--- config.mk ---
export PLATFORM = asap7
export DESIGN_NAME = ntt_coeff_loader_flat
export DESIGN_NICKNAME = d
export VERILOG_FILES = /design/src/rtl/ntt_coeff_loader_if.sv /design/src/rtl/ntt_coeff_loader.sv /design/src/flat_wrapper.sv
export SDC_FILE = /design/constraint.sdc
export NUM_CORES = 1
export LEC_CHECK = 0
export BUFFER_PORTS_ARGS = -buffer_cell BUFx3_ASAP7_75t_R
export CAP_MARGIN = 20
export CELL_PAD_IN_SITES_DETAIL_PLACEMENT = 0
export CELL_PAD_IN_SITES_GLOBAL_PLACEMENT = 1
export CORE_UTILIZATION = 45
export CORNER = BC
export CTS_BUF_LIST = BUFx8_ASAP7_75t_R
export CTS_CLUSTER_DIAMETER = 30
export DETAILED_ROUTE_END_ITERATION = 8
export GPL_ROUTABILITY_DRIVEN = 1
export PLACE_DENSITY_LB_ADDON = 0.1
export SLEW_MARGIN = 20
export SYNTH_ARGS = -nofsm -noshare
export SYNTH_HDL_FRONTEND = slang
export SYNTH_SLANG_ARGS = --single-unit
--- constraint.sdc ---
# times in ps, capacitances in fF
create_clock -name clk -period 320 [get_ports clk]
set_input_delay 16 -clock clk [delete_from_list [all_inputs] [get_ports clk]]
set_output_delay 16 -clock clk [all_outputs]
set_load 3 [all_outputs]
--- src/rtl/ntt_coeff_loader_if.sv ---
// Coefficient stream into the NTT loader.
// A beat transfers on a rising clk edge where s_valid && s_ready are both high.
// While s_ready is low, the source holds s_valid and s_data stable.
interface ntt_coeff_loader_if #(
  parameter int DWIDTH = 12
);
  logic              s_valid;
  logic [DWIDTH-1:0] s_data;
  logic              s_ready;

  modport master (output s_valid, output s_data, input s_ready);
  modport slave  (input s_valid, input s_data, output s_ready);
endinterface

--- src/rtl/ntt_coeff_loader.sv ---
// Streams N raw coefficients, reduces each into [0, Q) and writes them into the
// NTT core RAM in natural or bit-reversed order. It then kicks the core and waits for done.
module ntt_coeff_loader #(
  parameter int N          = 256,
  parameter int ADDR_WIDTH = 8,
  parameter int DWIDTH     = 12,
  parameter int Q          = 3329,
  parameter int BITREV     = 0
) (
  input  logic                  clk,
  input  logic                  rst,
  ntt_coeff_loader_if.slave     s,
  output logic                  ntt_ext_we,
  output logic [ADDR_WIDTH-1:0] ntt_ext_addr,
  output logic [DWIDTH-1:0]     ntt_ext_data,
  output logic                  ntt_start,
  input  logic                  ntt_done,
  output logic                  busy,
  output logic                  load_done,
  output logic [ADDR_WIDTH:0]   reduce_cnt,
  output logic [2:0]            dbg_state
);

  typedef enum logic [2:0] {
    LOAD  = 3'd0,
    FLUSH = 3'd1,
    KICK  = 3'd2,
    WAIT  = 3'd3,
    FIN   = 3'd4
  } state_t;

  localparam logic [ADDR_WIDTH-1:0] LAST_IDX = ADDR_WIDTH'(N - 1);
  localparam logic [DWIDTH-1:0]     Q_W      = DWIDTH'(Q);
  localparam logic [ADDR_WIDTH-1:0] CNT_ONE  = ADDR_WIDTH'(1);
  localparam logic [ADDR_WIDTH:0]   RED_ONE  = (ADDR_WIDTH + 1)'(1);

  state_t                  state, state_next;
  logic [ADDR_WIDTH-1:0]   cnt;
  logic [ADDR_WIDTH-1:0]   waddr;
  logic                    busy_r;
  logic                    ready;
  logic                    accept;
  logic                    red_sub;
  logic [DWIDTH-1:0]       red_data;

  function automatic logic [ADDR_WIDTH-1:0] bitrev(input logic [ADDR_WIDTH-1:0] a);
    logic [ADDR_WIDTH-1:0] r;
    for (int i = 0; i < ADDR_WIDTH; i++) r[i] = a[ADDR_WIDTH-1-i];
    return r;
  endfunction

  // Ready is masked during reset so nothing is claimed on a cycle that is discarded.
  assign ready     = (state == LOAD) && !rst;
  assign accept    = s.s_valid && ready;
  assign s.s_ready = ready;

  // Raw data is below 2Q, so one conditional subtract fully reduces it.
  assign red_sub  = (s.s_data >= Q_W);
  assign red_data = red_sub ? (s.s_data - Q_W) : s.s_data;
  assign waddr    = (BITREV != 0) ? bitrev(cnt) : cnt;

  always_comb begin
    state_next = state;
    ntt_start  = 1'b0;
    load_done  = 1'b0;
    case (state)
      LOAD:    if (accept && (cnt == LAST_IDX)) state_next = FLUSH;
      FLUSH:   state_next = KICK;
      KICK: begin
        ntt_start  = 1'b1;
        state_next = WAIT;
      end
      WAIT:    if (ntt_done) state_next = FIN;
      FIN: begin
        load_done  = 1'b1;
        state_next = LOAD;
      end
      default: state_next = LOAD;
    endcase
  end

  always_ff @(posedge clk) begin
    if (rst) begin
      state        <= LOAD;
      cnt          <= '0;
      reduce_cnt   <= '0;
      busy_r       <= 1'b0;
      ntt_ext_we   <= 1'b0;
      ntt_ext_addr <= '0;
      ntt_ext_data <= '0;
    end else begin
      state      <= state_next;
      ntt_ext_we <= accept;
      if (accept) begin
        ntt_ext_addr <= waddr;
        ntt_ext_data <= red_data;
        cnt          <= cnt + CNT_ONE;
        busy_r       <= 1'b1;
        if (red_sub) reduce_cnt <= reduce_cnt + RED_ONE;
      end
      if (state == FIN) begin
        cnt        <= '0;
        reduce_cnt <= '0;
        busy_r     <= 1'b0;
      end
    end
  end

  // busy drops in the same cycle that load_done pulses.
  assign busy      = busy_r && (state != FIN);
  assign dbg_state = state;

endmodule
--- src/flat_wrapper.sv ---
// flat-port wrapper written by rule: the top's interface ports become plain ports
module ntt_coeff_loader_flat 
#(
  parameter int N          = 256,
  parameter int ADDR_WIDTH = 8,
  parameter int DWIDTH     = 12,
  parameter int Q          = 3329,
  parameter int BITREV     = 0
)
  (clk, rst, ntt_ext_we, ntt_ext_addr, ntt_ext_data, ntt_start, ntt_done, busy, load_done, reduce_cnt, dbg_state, s_s_valid, s_s_data, s_s_ready);
  ntt_coeff_loader_if #(.DWIDTH(DWIDTH)) s_i ();
  input  logic clk;
  input  logic rst;
  output logic ntt_ext_we;
  output logic [ADDR_WIDTH-1:0] ntt_ext_addr;
  output logic [DWIDTH-1:0] ntt_ext_data;
  output logic ntt_start;
  input  logic ntt_done;
  output logic busy;
  output logic load_done;
  output logic [ADDR_WIDTH:0] reduce_cnt;
  output logic [2:0] dbg_state;
  input wire logic [$bits(s_i.s_valid)-1:0] s_s_valid;
  input wire logic [$bits(s_i.s_data)-1:0] s_s_data;
  output wire logic [$bits(s_i.s_ready)-1:0] s_s_ready;
  assign s_i.s_valid = s_s_valid;
  assign s_i.s_data = s_s_data;
  assign s_s_ready = s_i.s_ready;
  ntt_coeff_loader #(.N(N), .ADDR_WIDTH(ADDR_WIDTH), .DWIDTH(DWIDTH), .Q(Q), .BITREV(BITREV)) u_core (.clk(clk), .rst(rst), .s(s_i), .ntt_ext_we(ntt_ext_we), .ntt_ext_addr(ntt_ext_addr), .ntt_ext_data(ntt_ext_data), .ntt_start(ntt_start), .ntt_done(ntt_done), .busy(busy), .load_done(load_done), .reduce_cnt(reduce_cnt), .dbg_state(dbg_state));
endmodule
==> tab_implementation.tex, run 1 <==
\begin{tabular}{lr}
\hline
Metric & Value \\
\hline
\multicolumn{2}{l}{\textbf{Logic synthesis}} \\
\quad Share of the yosys chip area belonging to registers & 0.407 \\
\quad Warning count from the yosys run & 1 \\
\quad Primary flip-flop cell chosen by synthesis mapping & DFFHQNx1\_ASAP7\_75t\_R \\
\quad Count of distinct cell types in the synthesized netlist & 31 \\
\quad Seq cells post-synth & 42 \\
\quad Count of mapped cells out of synthesis & around 240 \\
\quad Async SR Flop Fraction & 0 \\
\quad Avg Synthesized Cell Area & 0.128 µm² \\
\quad Net count of the mapped netlist & around 250 \\
\quad Cell Area, Synth & 30.1 µm² \\
\multicolumn{2}{l}{\textbf{Floorplan}} \\
\quad Die Width & 10.2 µm \\
\quad Core Box Area & between 60 and 70 µm² \\
\quad Die Y & between 10 and 15 µm \\
\quad Count of standard-cell rows & 29 \\
\quad Initial Utilization & 0.474 \\
\quad Die Outline Area & a little over 100 µm² \\
\quad \# IOs & 53 \\
\multicolumn{2}{l}{\textbf{Placed design}} \\
\quad \# port buffers & 52 \\
\quad Post-placement cell count & between 300 and 400 \\
\quad Total half-perimeter wirelength after legalization and detailed placement & approximately 420 µm \\
\quad Gp weighted congestion & 0.502 \\
\quad Post-Place Cell Area & 35.5 µm² \\
\multicolumn{2}{l}{\textbf{Setup path}} \\
\quad Worst reg2reg setup slack & 108 ps \\
\quad WP data required & roughly 350 ps \\
\quad Startpoint class of the critical path & flop \\
\quad Startpoint of the worst setup timing path & u\_core.dbg\_state[1]\$\_SDFFE\_PP0P\_ \\
\quad R2R cell count & 5 \\
\quad End of the worst register-to-register path & u\_core.dbg\_state[0]\$\_SDFFE\_PP0P\_ \\
\quad Critical Path Fanout Max & 8 \\
\quad Critical Path End & u\_core.dbg\_state[0]\$\_SDFFE\_PP0P\_ \\
\quad Worst endpoint data arrival time & about 240 ps \\
\quad Kind of end point of the critical path & flop \\
\quad Worst R2R Start & u\_core.dbg\_state[1]\$\_SDFFE\_PP0P\_ \\
\quad Critical path class & flop to flop \\
\multicolumn{2}{l}{\textbf{Pwr}} \\
\quad Leakage power total & between 20 and 25 nW \\
\quad Pwr Density & about 12000 mW/mm² \\
\quad Maximum VDD drop & around 2800 µV \\
\multicolumn{2}{l}{\textbf{Routing}} \\
\quad Length of routed wiring on M2 & around 230 µm \\
\quad M3 routed wirelength & around 240 µm \\
\quad Routed Antenna Nets & 0 \\
\quad DR vias & about 2100 \\
\quad Drt wl/cell & 1.58 µm \\
\quad Amount of wire on M4 after detailed routing & roughly 56 µm \\
\quad DRC errors left & 0 \\
\quad Total Routed Length & approximately 550 µm \\
\quad Vias per inst & roughly 6.1 \\
\quad Number of DRC violations after detailed-routing iteration 0 & 41 \\
\quad Drt pass-1 iters & 3 \\
\multicolumn{2}{l}{\textbf{Final layout}} \\
\quad Final-stage net count & about 300 \\
\quad Fraction of final layout cells sized beyond drive strength 1 & 0.360 \\
\quad Antenna Cells & 0 \\
\quad Number of standard cells in the layout, taps in and fillers out & 350 \\
\quad \# fillers & around 370 \\
\quad Area added between synthesis and finish & 24.0\% \\
\quad Final design instance area without fill & approximately 37 µm² \\
\quad Area of the multi-input gates & between 15 and 20 µm² \\
\quad Area taken by flip-flops and latches & 12.2 µm² \\
\multicolumn{2}{l}{\textbf{Timing}} \\
\quad Worst slew pin tran & just over 90 ps \\
\quad Setup repair after global routing missed its margin & no \\
\quad Highest clock rate & $\sim$4700 MHz \\
\quad Setup\_tns & 0 ps \\
\quad Final period util & 0.662 \\
\quad Worst max-slew margin expressed relative to the limit & 0.715 \\
\quad Worst clock skew on the final layout & approximately 1.9 ps \\
\quad Period minus WS final & between 200 and 250 ps \\
\quad Number of hold-slack violations in the final timing report & 0 \\
\quad Final setup vio count & 0 \\
\quad Max Slew Vio Count & 0 \\
\multicolumn{2}{l}{\textbf{CTS}} \\
\quad Maximum buffer depth of the clock tree & 2 \\
\quad Master cell of the clock root buffer & BUFx8\_ASAP7\_75t\_R \\
\quad Clock transition at the registers of the reported paths & 14 ps \\
\quad Clk sinks & 42 \\
\quad Later-pin clock latency in the skew report & 37 ps \\
\quad H-tree Lvls & 2 \\
\quad CTS tree & done \\
\quad CTS Buf Count & 5 \\
\multicolumn{2}{l}{\textbf{Run status}} \\
\quad Status & finished clean \\
\multicolumn{2}{l}{\textbf{GRT}} \\
\quad Pin count of the biggest net entering global routing & 26 \\
\quad M4 track demand over resource & 0.0298 \\
\quad Residual overflow from global routing & 0 \\
\quad All-Layer GR Usage & 0.0687 \\
\quad Vias in the first global route & 2073 \\
\quad M3 Usage GRT & 0.123 \\
\quad First-pass GRT wire length & about 900 µm \\
\quad M2 demand-to-capacity share in global routing & 0.155 \\
\quad Busiest metal layer after global routing & M2 \\
\multicolumn{2}{l}{\textbf{Hold path}} \\
\quad WHS Path Cells & 3 \\
\quad Worst min-delay path class & input pin to flop \\
\multicolumn{2}{l}{\textbf{Job}} \\
\quad Max-capacitance violation count & 0 \\
\hline
\end{tabular}
## synthesized netlist by cell type (7+ instances only)
cell	number	area, µm²
AO21x1_ASAP7_75t_R	8	0.700
AND2x2_ASAP7_75t_R	9	0.787
AND3x1_ASAP7_75t_R	14	1.22
OR3x1_ASAP7_75t_R	13	1.14
OAI21x1_ASAP7_75t_R	18	2.10
DFFHQNx1_ASAP7_75t_R	42	12.2
NOR2x1_ASAP7_75t_R	8	0.700
NAND2x1_ASAP7_75t_R	16	1.40
INVx1_ASAP7_75t_R	39	1.71
OA211x2_ASAP7_75t_R	7	0.816
OR4x1_ASAP7_75t_R	10	1.02
## worst min-delay path by stage
stage	to	slack, ps	start
after floorplan	u_core.dbg_state[2]$_SDFFE_PP0P_	15	ntt_done
after global placement	u_core.dbg_state[2]$_SDFFE_PP0P_	30	ntt_done
after detailed placement	u_core.dbg_state[2]$_SDFFE_PP0P_	30	ntt_done
after CTS	u_core.ntt_ext_data[6]$_SDFFE_PP0P_	0.5	s_s_data[6]
after global routing	u_core.ntt_ext_data[6]$_SDFFE_PP0P_	0.6	s_s_data[6]
final	u_core.ntt_ext_data[6]$_SDFFE_PP0P_	0.6	s_s_data[6]
## worst max-delay path, stage by stage (launching register included)
cell and delay (ps):
DFFHQNx1_ASAP7_75t_R 57, NAND2x2_ASAP7_75t_R 13, OR5x1_ASAP7_75t_R 54, OR5x1_ASAP7_75t_R 48, OAI21x1_ASAP7_75t_R 12, AND3x2_ASAP7_75t_R 21
## cell families (layout without fill, tap and decap cells)
| group | after synthesis | count (layout) | share of synthesized area |
|---|---|---|---|
| and+or+nand+nor | 85 | 85 | 0.265 |
| buffers and inverters | 51 | 108 | 0.0916 |
| AOI/OAI and AO/OA | 46 | 46 | 0.177 |
| DFF | 42 | 42 | 0.407 |
| xor gates and xnor gates | 11 | 11 | 0.0591 |
## sequential cells by signal, indices dropped and copies added (netlist names)
register and flops:
u_core.busy_r 1, u_core.cnt 8, u_core.dbg_state 3, u_core.ntt_ext_addr 8, u_core.ntt_ext_data 12, u_core.ntt_ext_we 1, u_core.reduce_cnt 9
## metal layers
layer | up-vias | share of wire
M4 | 33 | 0.10
M2 | 1111 | 0.41
M7 | - | 0
M6 | 0 | 0
M5 | 0 | 0.045
M3 | 107 | 0.44
M1 | 898 | -
## cell type report
type,count,share of cell area
multi-input combinational,142,0.404
timing repair buffer,60,0.138
sequential,42,0.328
inverter,40,0.0473
clock inverter,3,0.0133
clock buffer,5,0.0234
tap,58,0.0453
## stage by stage
step	total power [W]	hold WS, ps	util	worst slack [ps]
after global placement	0.000281	29.9	0.560	106
after detailed placement	0.000282	29.9	0.560	104
final	0.000433	0.597	0.588	108
after CTS	0.000436	0.471	0.588	109
after floorplan	0.000260	15.5	-	119
after global routing	0.000443	0.609	0.588	103
## power by group
group	switching [W]	internal (W)
clock	0.0000787	0.0000778
combinational	0.0000342	0.0000306
sequential	0.00000436	0.000207
## cells in the final DEF, fill, tap and decap left out, types with 8 or more instances in the layout
master / n
AND2x2_ASAP7_75t_R: 9
AND3x1_ASAP7_75t_R: 14
AO21x1_ASAP7_75t_R: 8
BUFx3_ASAP7_75t_R: 54
DFFHQNx1_ASAP7_75t_R: 42
INVx1_ASAP7_75t_R: 39
NAND2x1_ASAP7_75t_R: 16
NOR2x1_ASAP7_75t_R: 8
OAI21x1_ASAP7_75t_R: 18
OR3x1_ASAP7_75t_R: 13
OR4x1_ASAP7_75t_R: 10
## repair_timing
item,4_1_cts,5_1_grt
hold buffers,6,0
endpoints found under the hold margin,8,0
setup buffers,0,0
resized for setup,0,0
(Power assumes the default switching activity.)
==> inputs of run 2 (changes only) <==
--- a/config.mk
+++ b/config.mk
@@ -5,11 +5,12 @@
 export SDC_FILE = /design/constraint.sdc
 export NUM_CORES = 1
 export LEC_CHECK = 0
+export ABC_AREA = 1
 export BUFFER_PORTS_ARGS = -buffer_cell BUFx3_ASAP7_75t_R
 export CAP_MARGIN = 20
 export CELL_PAD_IN_SITES_DETAIL_PLACEMENT = 0
 export CELL_PAD_IN_SITES_GLOBAL_PLACEMENT = 1
-export CORE_UTILIZATION = 45
+export CORE_UTILIZATION = 44
 export CORNER = BC
 export CTS_BUF_LIST = BUFx8_ASAP7_75t_R
 export CTS_CLUSTER_DIAMETER = 30
==> constraint.sdc (replaced) <==
# times in ps, capacitances in fF
create_clock -name clk -period 220 [get_ports clk]
set_input_delay 11 -clock clk [delete_from_list [all_inputs] [get_ports clk]]
set_output_delay 11 -clock clk [all_outputs]
set_load 3 [all_outputs]
==> run 2 against run 1 <==
Effect of this change: fmax grew 7.5%; clock power is 41% higher; cell area rose by 13%; sequential power rose by 57%; routed wire length grew 6.0%; synthesized cell count up 17%; final cell count grew 15%; hold slack improved by 0.19 ps; critical path depth grew 2; first-iteration DRC count rose by 98%; largest power group unchanged; highest routed layer unchanged.
==> tab_implementation.tex, run 2 <==
\begin{tabular}{lr}
\hline
Metric & Value \\
\hline
\multicolumn{2}{l}{\textbf{Run status}} \\
\quad Status & finished clean (unchanged) \\
\multicolumn{2}{l}{\textbf{Pwr}} \\
\quad Leakage power total & 26.1 nW (was 23.8 nW) \\
\quad Total Power & 0.000728 W (was 0.000433 W) \\
\quad Maximum VDD drop & 5590 µV (was 2760 µV) \\
\quad Pwr Density & 17300 mW/mm² (was 11600 mW/mm²) \\
\multicolumn{2}{l}{\textbf{CTS}} \\
\quad Number of buffers inserted by hold repair at cts & 6 (unchanged) \\
\quad Setup repair bufs after CTS & 0 (unchanged) \\
\quad Later-pin clock latency in the skew report & 37 ps (about the same) \\
\quad Master cell of the clock root buffer & BUFx8\_ASAP7\_75t\_R (unchanged) \\
\quad Clock transition at the registers of the reported paths & 13 ps (was 14 ps) \\
\quad CTS tree & done (unchanged) \\
\quad Total of cells resized after clock tree synthesis & 0 (unchanged) \\
\quad Maximum buffer depth of the clock tree & 2 (unchanged) \\
\quad Clk sinks & 42 (unchanged) \\
\quad CTS Buf Count & 5 (unchanged) \\
\quad H-tree Lvls & 2 (unchanged) \\
\multicolumn{2}{l}{\textbf{Job}} \\
\quad Max-capacitance violation count & 0 (unchanged) \\
\multicolumn{2}{l}{\textbf{Timing}} \\
\quad Worst max-slew margin expressed relative to the limit & 0.780 (was 0.715) \\
\quad Final period util & 0.896 (was 0.662) \\
\quad Setup repair after global routing missed its margin & no (unchanged) \\
\quad Period minus WS final & 197 ps (was 212 ps) \\
\quad Worst slew pin tran & 70.5 ps (was 91.3 ps) \\
\quad Final setup vio count & 0 (unchanged) \\
\quad Highest clock rate & 5070 MHz (was 4720 MHz) \\
\quad Number of hold-slack violations in the final timing report & 0 (unchanged) \\
\quad Max Slew Vio Count & 0 (unchanged) \\
\quad Setup\_tns & 0 ps (unchanged) \\
\quad Worst clock skew on the final layout & 2.01 ps (was 1.87 ps) \\
\multicolumn{2}{l}{\textbf{Logic synthesis}} \\
\quad Share of the yosys chip area belonging to registers & 0.358 (was 0.407) \\
\quad Count of distinct cell types in the synthesized netlist & 32 (was 31) \\
\quad Net count of the mapped netlist & 290 (was 251) \\
\quad Most frequent cell after synthesis & INVx1\_ASAP7\_75t\_R (was DFFHQNx1\_ASAP7\_75t\_R) \\
\quad Avg Synthesized Cell Area & 0.125 µm² (was 0.128 µm²) \\
\quad Warning count from the yosys run & 1 (unchanged) \\
\quad List of most frequent post-synthesis cells & INVx1\_ASAP7\_75t\_R, DFFHQNx1\_ASAP7\_75t\_R, NOR2x1\_ASAP7\_75t\_R (was DFFHQNx1\_ASAP7\_75t\_R, INVx1\_ASAP7\_75t\_R, OAI21x1\_ASAP7\_75t\_R) \\
\quad Primary flip-flop cell chosen by synthesis mapping & DFFHQNx1\_ASAP7\_75t\_R (unchanged) \\
\quad Cell Area, Synth & 34.2 µm² (was 30.1 µm²) \\
\quad Seq cells post-synth & 42 (unchanged) \\
\quad Top post-synthesis cells by area & DFFHQNx1\_ASAP7\_75t\_R, NOR2x1\_ASAP7\_75t\_R, AOI21x1\_ASAP7\_75t\_R (was DFFHQNx1\_ASAP7\_75t\_R, OAI21x1\_ASAP7\_75t\_R, INVx1\_ASAP7\_75t\_R) \\
\quad Largest area contributor in the netlist & DFFHQNx1\_ASAP7\_75t\_R (unchanged) \\
\quad Count of mapped cells out of synthesis & 274 (was 235) \\
\quad Proportion of netlist area held by the largest area contributor & 0.358 (was 0.407) \\
\quad Async SR Flop Fraction & 0 (unchanged) \\
\multicolumn{2}{l}{\textbf{Setup path}} \\
\quad Critical path class & flop to flop (unchanged) \\
\quad Worst reg2reg setup slack & 23 ps (was 108 ps) \\
\quad Cell with the biggest individual delay on the critical path & DFFHQNx1\_ASAP7\_75t\_R (unchanged) \\
\quad Dominant cell type by count on the critical path & NOR2x1\_ASAP7\_75t\_R (was OR5x1\_ASAP7\_75t\_R) \\
\quad Delay of the slowest cell on the worst path & 48 ps (was 57 ps) \\
\quad Number of buffer and inverter instances along the worst setup path & 1 (was 0) \\
\quad Startpoint class of the critical path & flop (unchanged) \\
\quad Worst endpoint data arrival time & 224 ps (was 243 ps) \\
\quad Critical Path Fanout Max & 14 (was 8) \\
\quad Kind of end point of the critical path & flop (unchanged) \\
\quad Crit-path leading delay family & simple AND/OR/NAND/NOR gates (unchanged) \\
\quad WP data required & 246 ps (was 351 ps) \\
\quad CP cell instances & NAND2x1 -> NOR2x1 -> AND3x2 -> BUFx3 -> AND3x1 -> NOR2x1 -> NOR3x1 (was NAND2x2 -> OR5x1 -> OR5x1 -> OAI21x1 -> AND3x2) \\
\multicolumn{2}{l}{\textbf{Final layout}} \\
\quad Flip-flop count of the largest register after layout & 12 (unchanged) \\
\quad Most used cells in the layout excluding fill and tap cells & BUFx3\_ASAP7\_75t\_R, INVx1\_ASAP7\_75t\_R, DFFHQNx1\_ASAP7\_75t\_R (was BUFx3\_ASAP7\_75t\_R, DFFHQNx1\_ASAP7\_75t\_R, INVx1\_ASAP7\_75t\_R) \\
\quad Area taken by flip-flops and latches & 12.2 µm² (unchanged) \\
\quad Area of the multi-input gates & 18.8 µm² (was 15.1 µm²) \\
\quad Final-stage net count & 354 (was 307) \\
\quad Most flops, register & u\_core.ntt\_ext\_data (unchanged) \\
\quad Number of standard cells in the layout, taps in and fillers out & 403 (was 350) \\
\quad \# fillers & 434 (was 369) \\
\quad Fraction of final layout cells sized beyond drive strength 1 & 0.369 (was 0.360) \\
\quad Largest regs & u\_core.ntt\_ext\_data (12), u\_core.reduce\_cnt (9) (unchanged) \\
\quad Antenna Cells & 0 (unchanged) \\
\quad Most common cell after layout, fill and taps aside & BUFx3\_ASAP7\_75t\_R (unchanged) \\
\quad Area added between synthesis and finish & 23.0\% (was 24.0\%) \\
\multicolumn{2}{l}{\textbf{Routing}} \\
\quad DRC errors left & 0 (unchanged) \\
\quad Total Routed Length & 586 µm (was 553 µm) \\
\quad Drt pass-1 iters & 3 (unchanged) \\
\quad Routed Antenna Nets & 0 (unchanged) \\
\quad Number of DRC violations after detailed-routing iteration 0 & 81 (was 41) \\
\quad Drt wl/cell & 1.45 µm (was 1.58 µm) \\
\quad DR vias & 2320 (was 2149) \\
\quad Vias per inst & 5.76 (was 6.14) \\
\multicolumn{2}{l}{\textbf{Floorplan}} \\
\quad Count of standard-cell rows & 32 (was 29) \\
\quad Core Box Area & 75.6 µm² (was 63.4 µm²) \\
\quad Initial Utilization & 0.453 (was 0.474) \\
\quad Die Outline Area & 117 µm² (was 104 µm²) \\
\quad Die Y & 10.8 µm (was 10.2 µm) \\
\quad Die Width & 10.8 µm (was 10.2 µm) \\
\quad \# IOs & 53 (unchanged) \\
\multicolumn{2}{l}{\textbf{Hold path}} \\
\quad Worst min-delay path class & input pin to flop (unchanged) \\
\multicolumn{2}{l}{\textbf{GRT}} \\
\quad Vias in the first global route & 2326 (was 2073) \\
\quad Residual overflow from global routing & 0 (unchanged) \\
\quad First-pass GRT wire length & 992 µm (was 898 µm) \\
\quad All-Layer GR Usage & 0.0667 (was 0.0687) \\
\quad Pin count of the biggest net entering global routing & 18 (was 26) \\
\multicolumn{2}{l}{\textbf{Placed design}} \\
\quad \# port buffers & 52 (unchanged) \\
\quad Post-placement cell count & 389 (was 336) \\
\quad Total half-perimeter wirelength after legalization and detailed placement & 468 µm (was 419 µm) \\
\quad Gp weighted congestion & 0.528 (was 0.502) \\
\hline
\end{tabular}
==> run 2: area by class of cell <==
cell class	count	area share
inverter	54	0.0578
timing repair buffer	65	0.134
multi-input combinational	170	0.445
clock buffer	6	0.0249
sequential	42	0.291
clock inverter	2	0.00242
tap	64	0.0443
==> run 2: logic make-up (layout without fill, tap and decap cells) <==
kind of cell    count (synthesis)  in the layout  synth area share
buf+inv                        62            127            0.0945
compound gates                 66             66             0.212
flops                          42             42             0.358
xor+xnor                       14             14            0.0656
simple gates                   90             90             0.270
==> run 2: path summary, 6_finish.rpt <==
path              cells after the start                                start                                   to
setup / recovery                      7     u_core.dbg_state[0]$_SDFFE_PP0P_           u_core.cnt[7]$_SDFFE_PP0P_
hold / removal                        4                          s_s_data[1]  u_core.ntt_ext_data[1]$_SDFFE_PP0P_
setup reg to reg                      7     u_core.dbg_state[0]$_SDFFE_PP0P_           u_core.cnt[7]$_SDFFE_PP0P_
hold reg to reg                       1  u_core.ntt_ext_data[2]$_SDFFE_PP0P_  u_core.ntt_ext_data[2]$_SDFFE_PP0P_
==> run 2: where the power goes <==
| group | internal [W] | switching, W | total (W) |
|---|---|---|---|
| combinational | 0.0000804 | 0.0000931 | 0.000173 |
| sequential | 0.000319 | 0.0000131 | 0.000332 |
| clock | 0.000126 | 0.0000965 | 0.000222 |
==> run 2: routing by layer <==
metal | up-vias | wire length (µm) | GRT usage
M5 | 0 | 33 | 0.0267
M6 | 0 | 0 | 0
M7 | - | 0 | 0
M2 | 1217 | 239 | 0.141
M1 | 991 | - | -
M4 | 35 | 40 | 0.0285
M3 | 77 | 273 | 0.129
==> run 2: metrics by stage <==
stage | utilization | area (µm²) | hold WS [ps] | worst slack (ps)
after detailed placement | 0.536 | 40.5 | 30.2 | 19.3
after global routing | 0.557 | 42.1 | 0.462 | 13.7
after global placement | 0.536 | 40.5 | 30.0 | 21.2
final | 0.557 | 42.1 | 0.784 | 22.9
after CTS | 0.557 | 42.1 | 0.236 | 23.0
after floorplan | - | 34.2 | 17.0 | 24.6
==> run 2: worst min-delay path, cell delays in order <==
cell and delay [ps]:
BUFx3_ASAP7_75t_R 12, AND3x1_ASAP7_75t_R 12, AOI21x1_ASAP7_75t_R 6, AOI21x1_ASAP7_75t_R 6
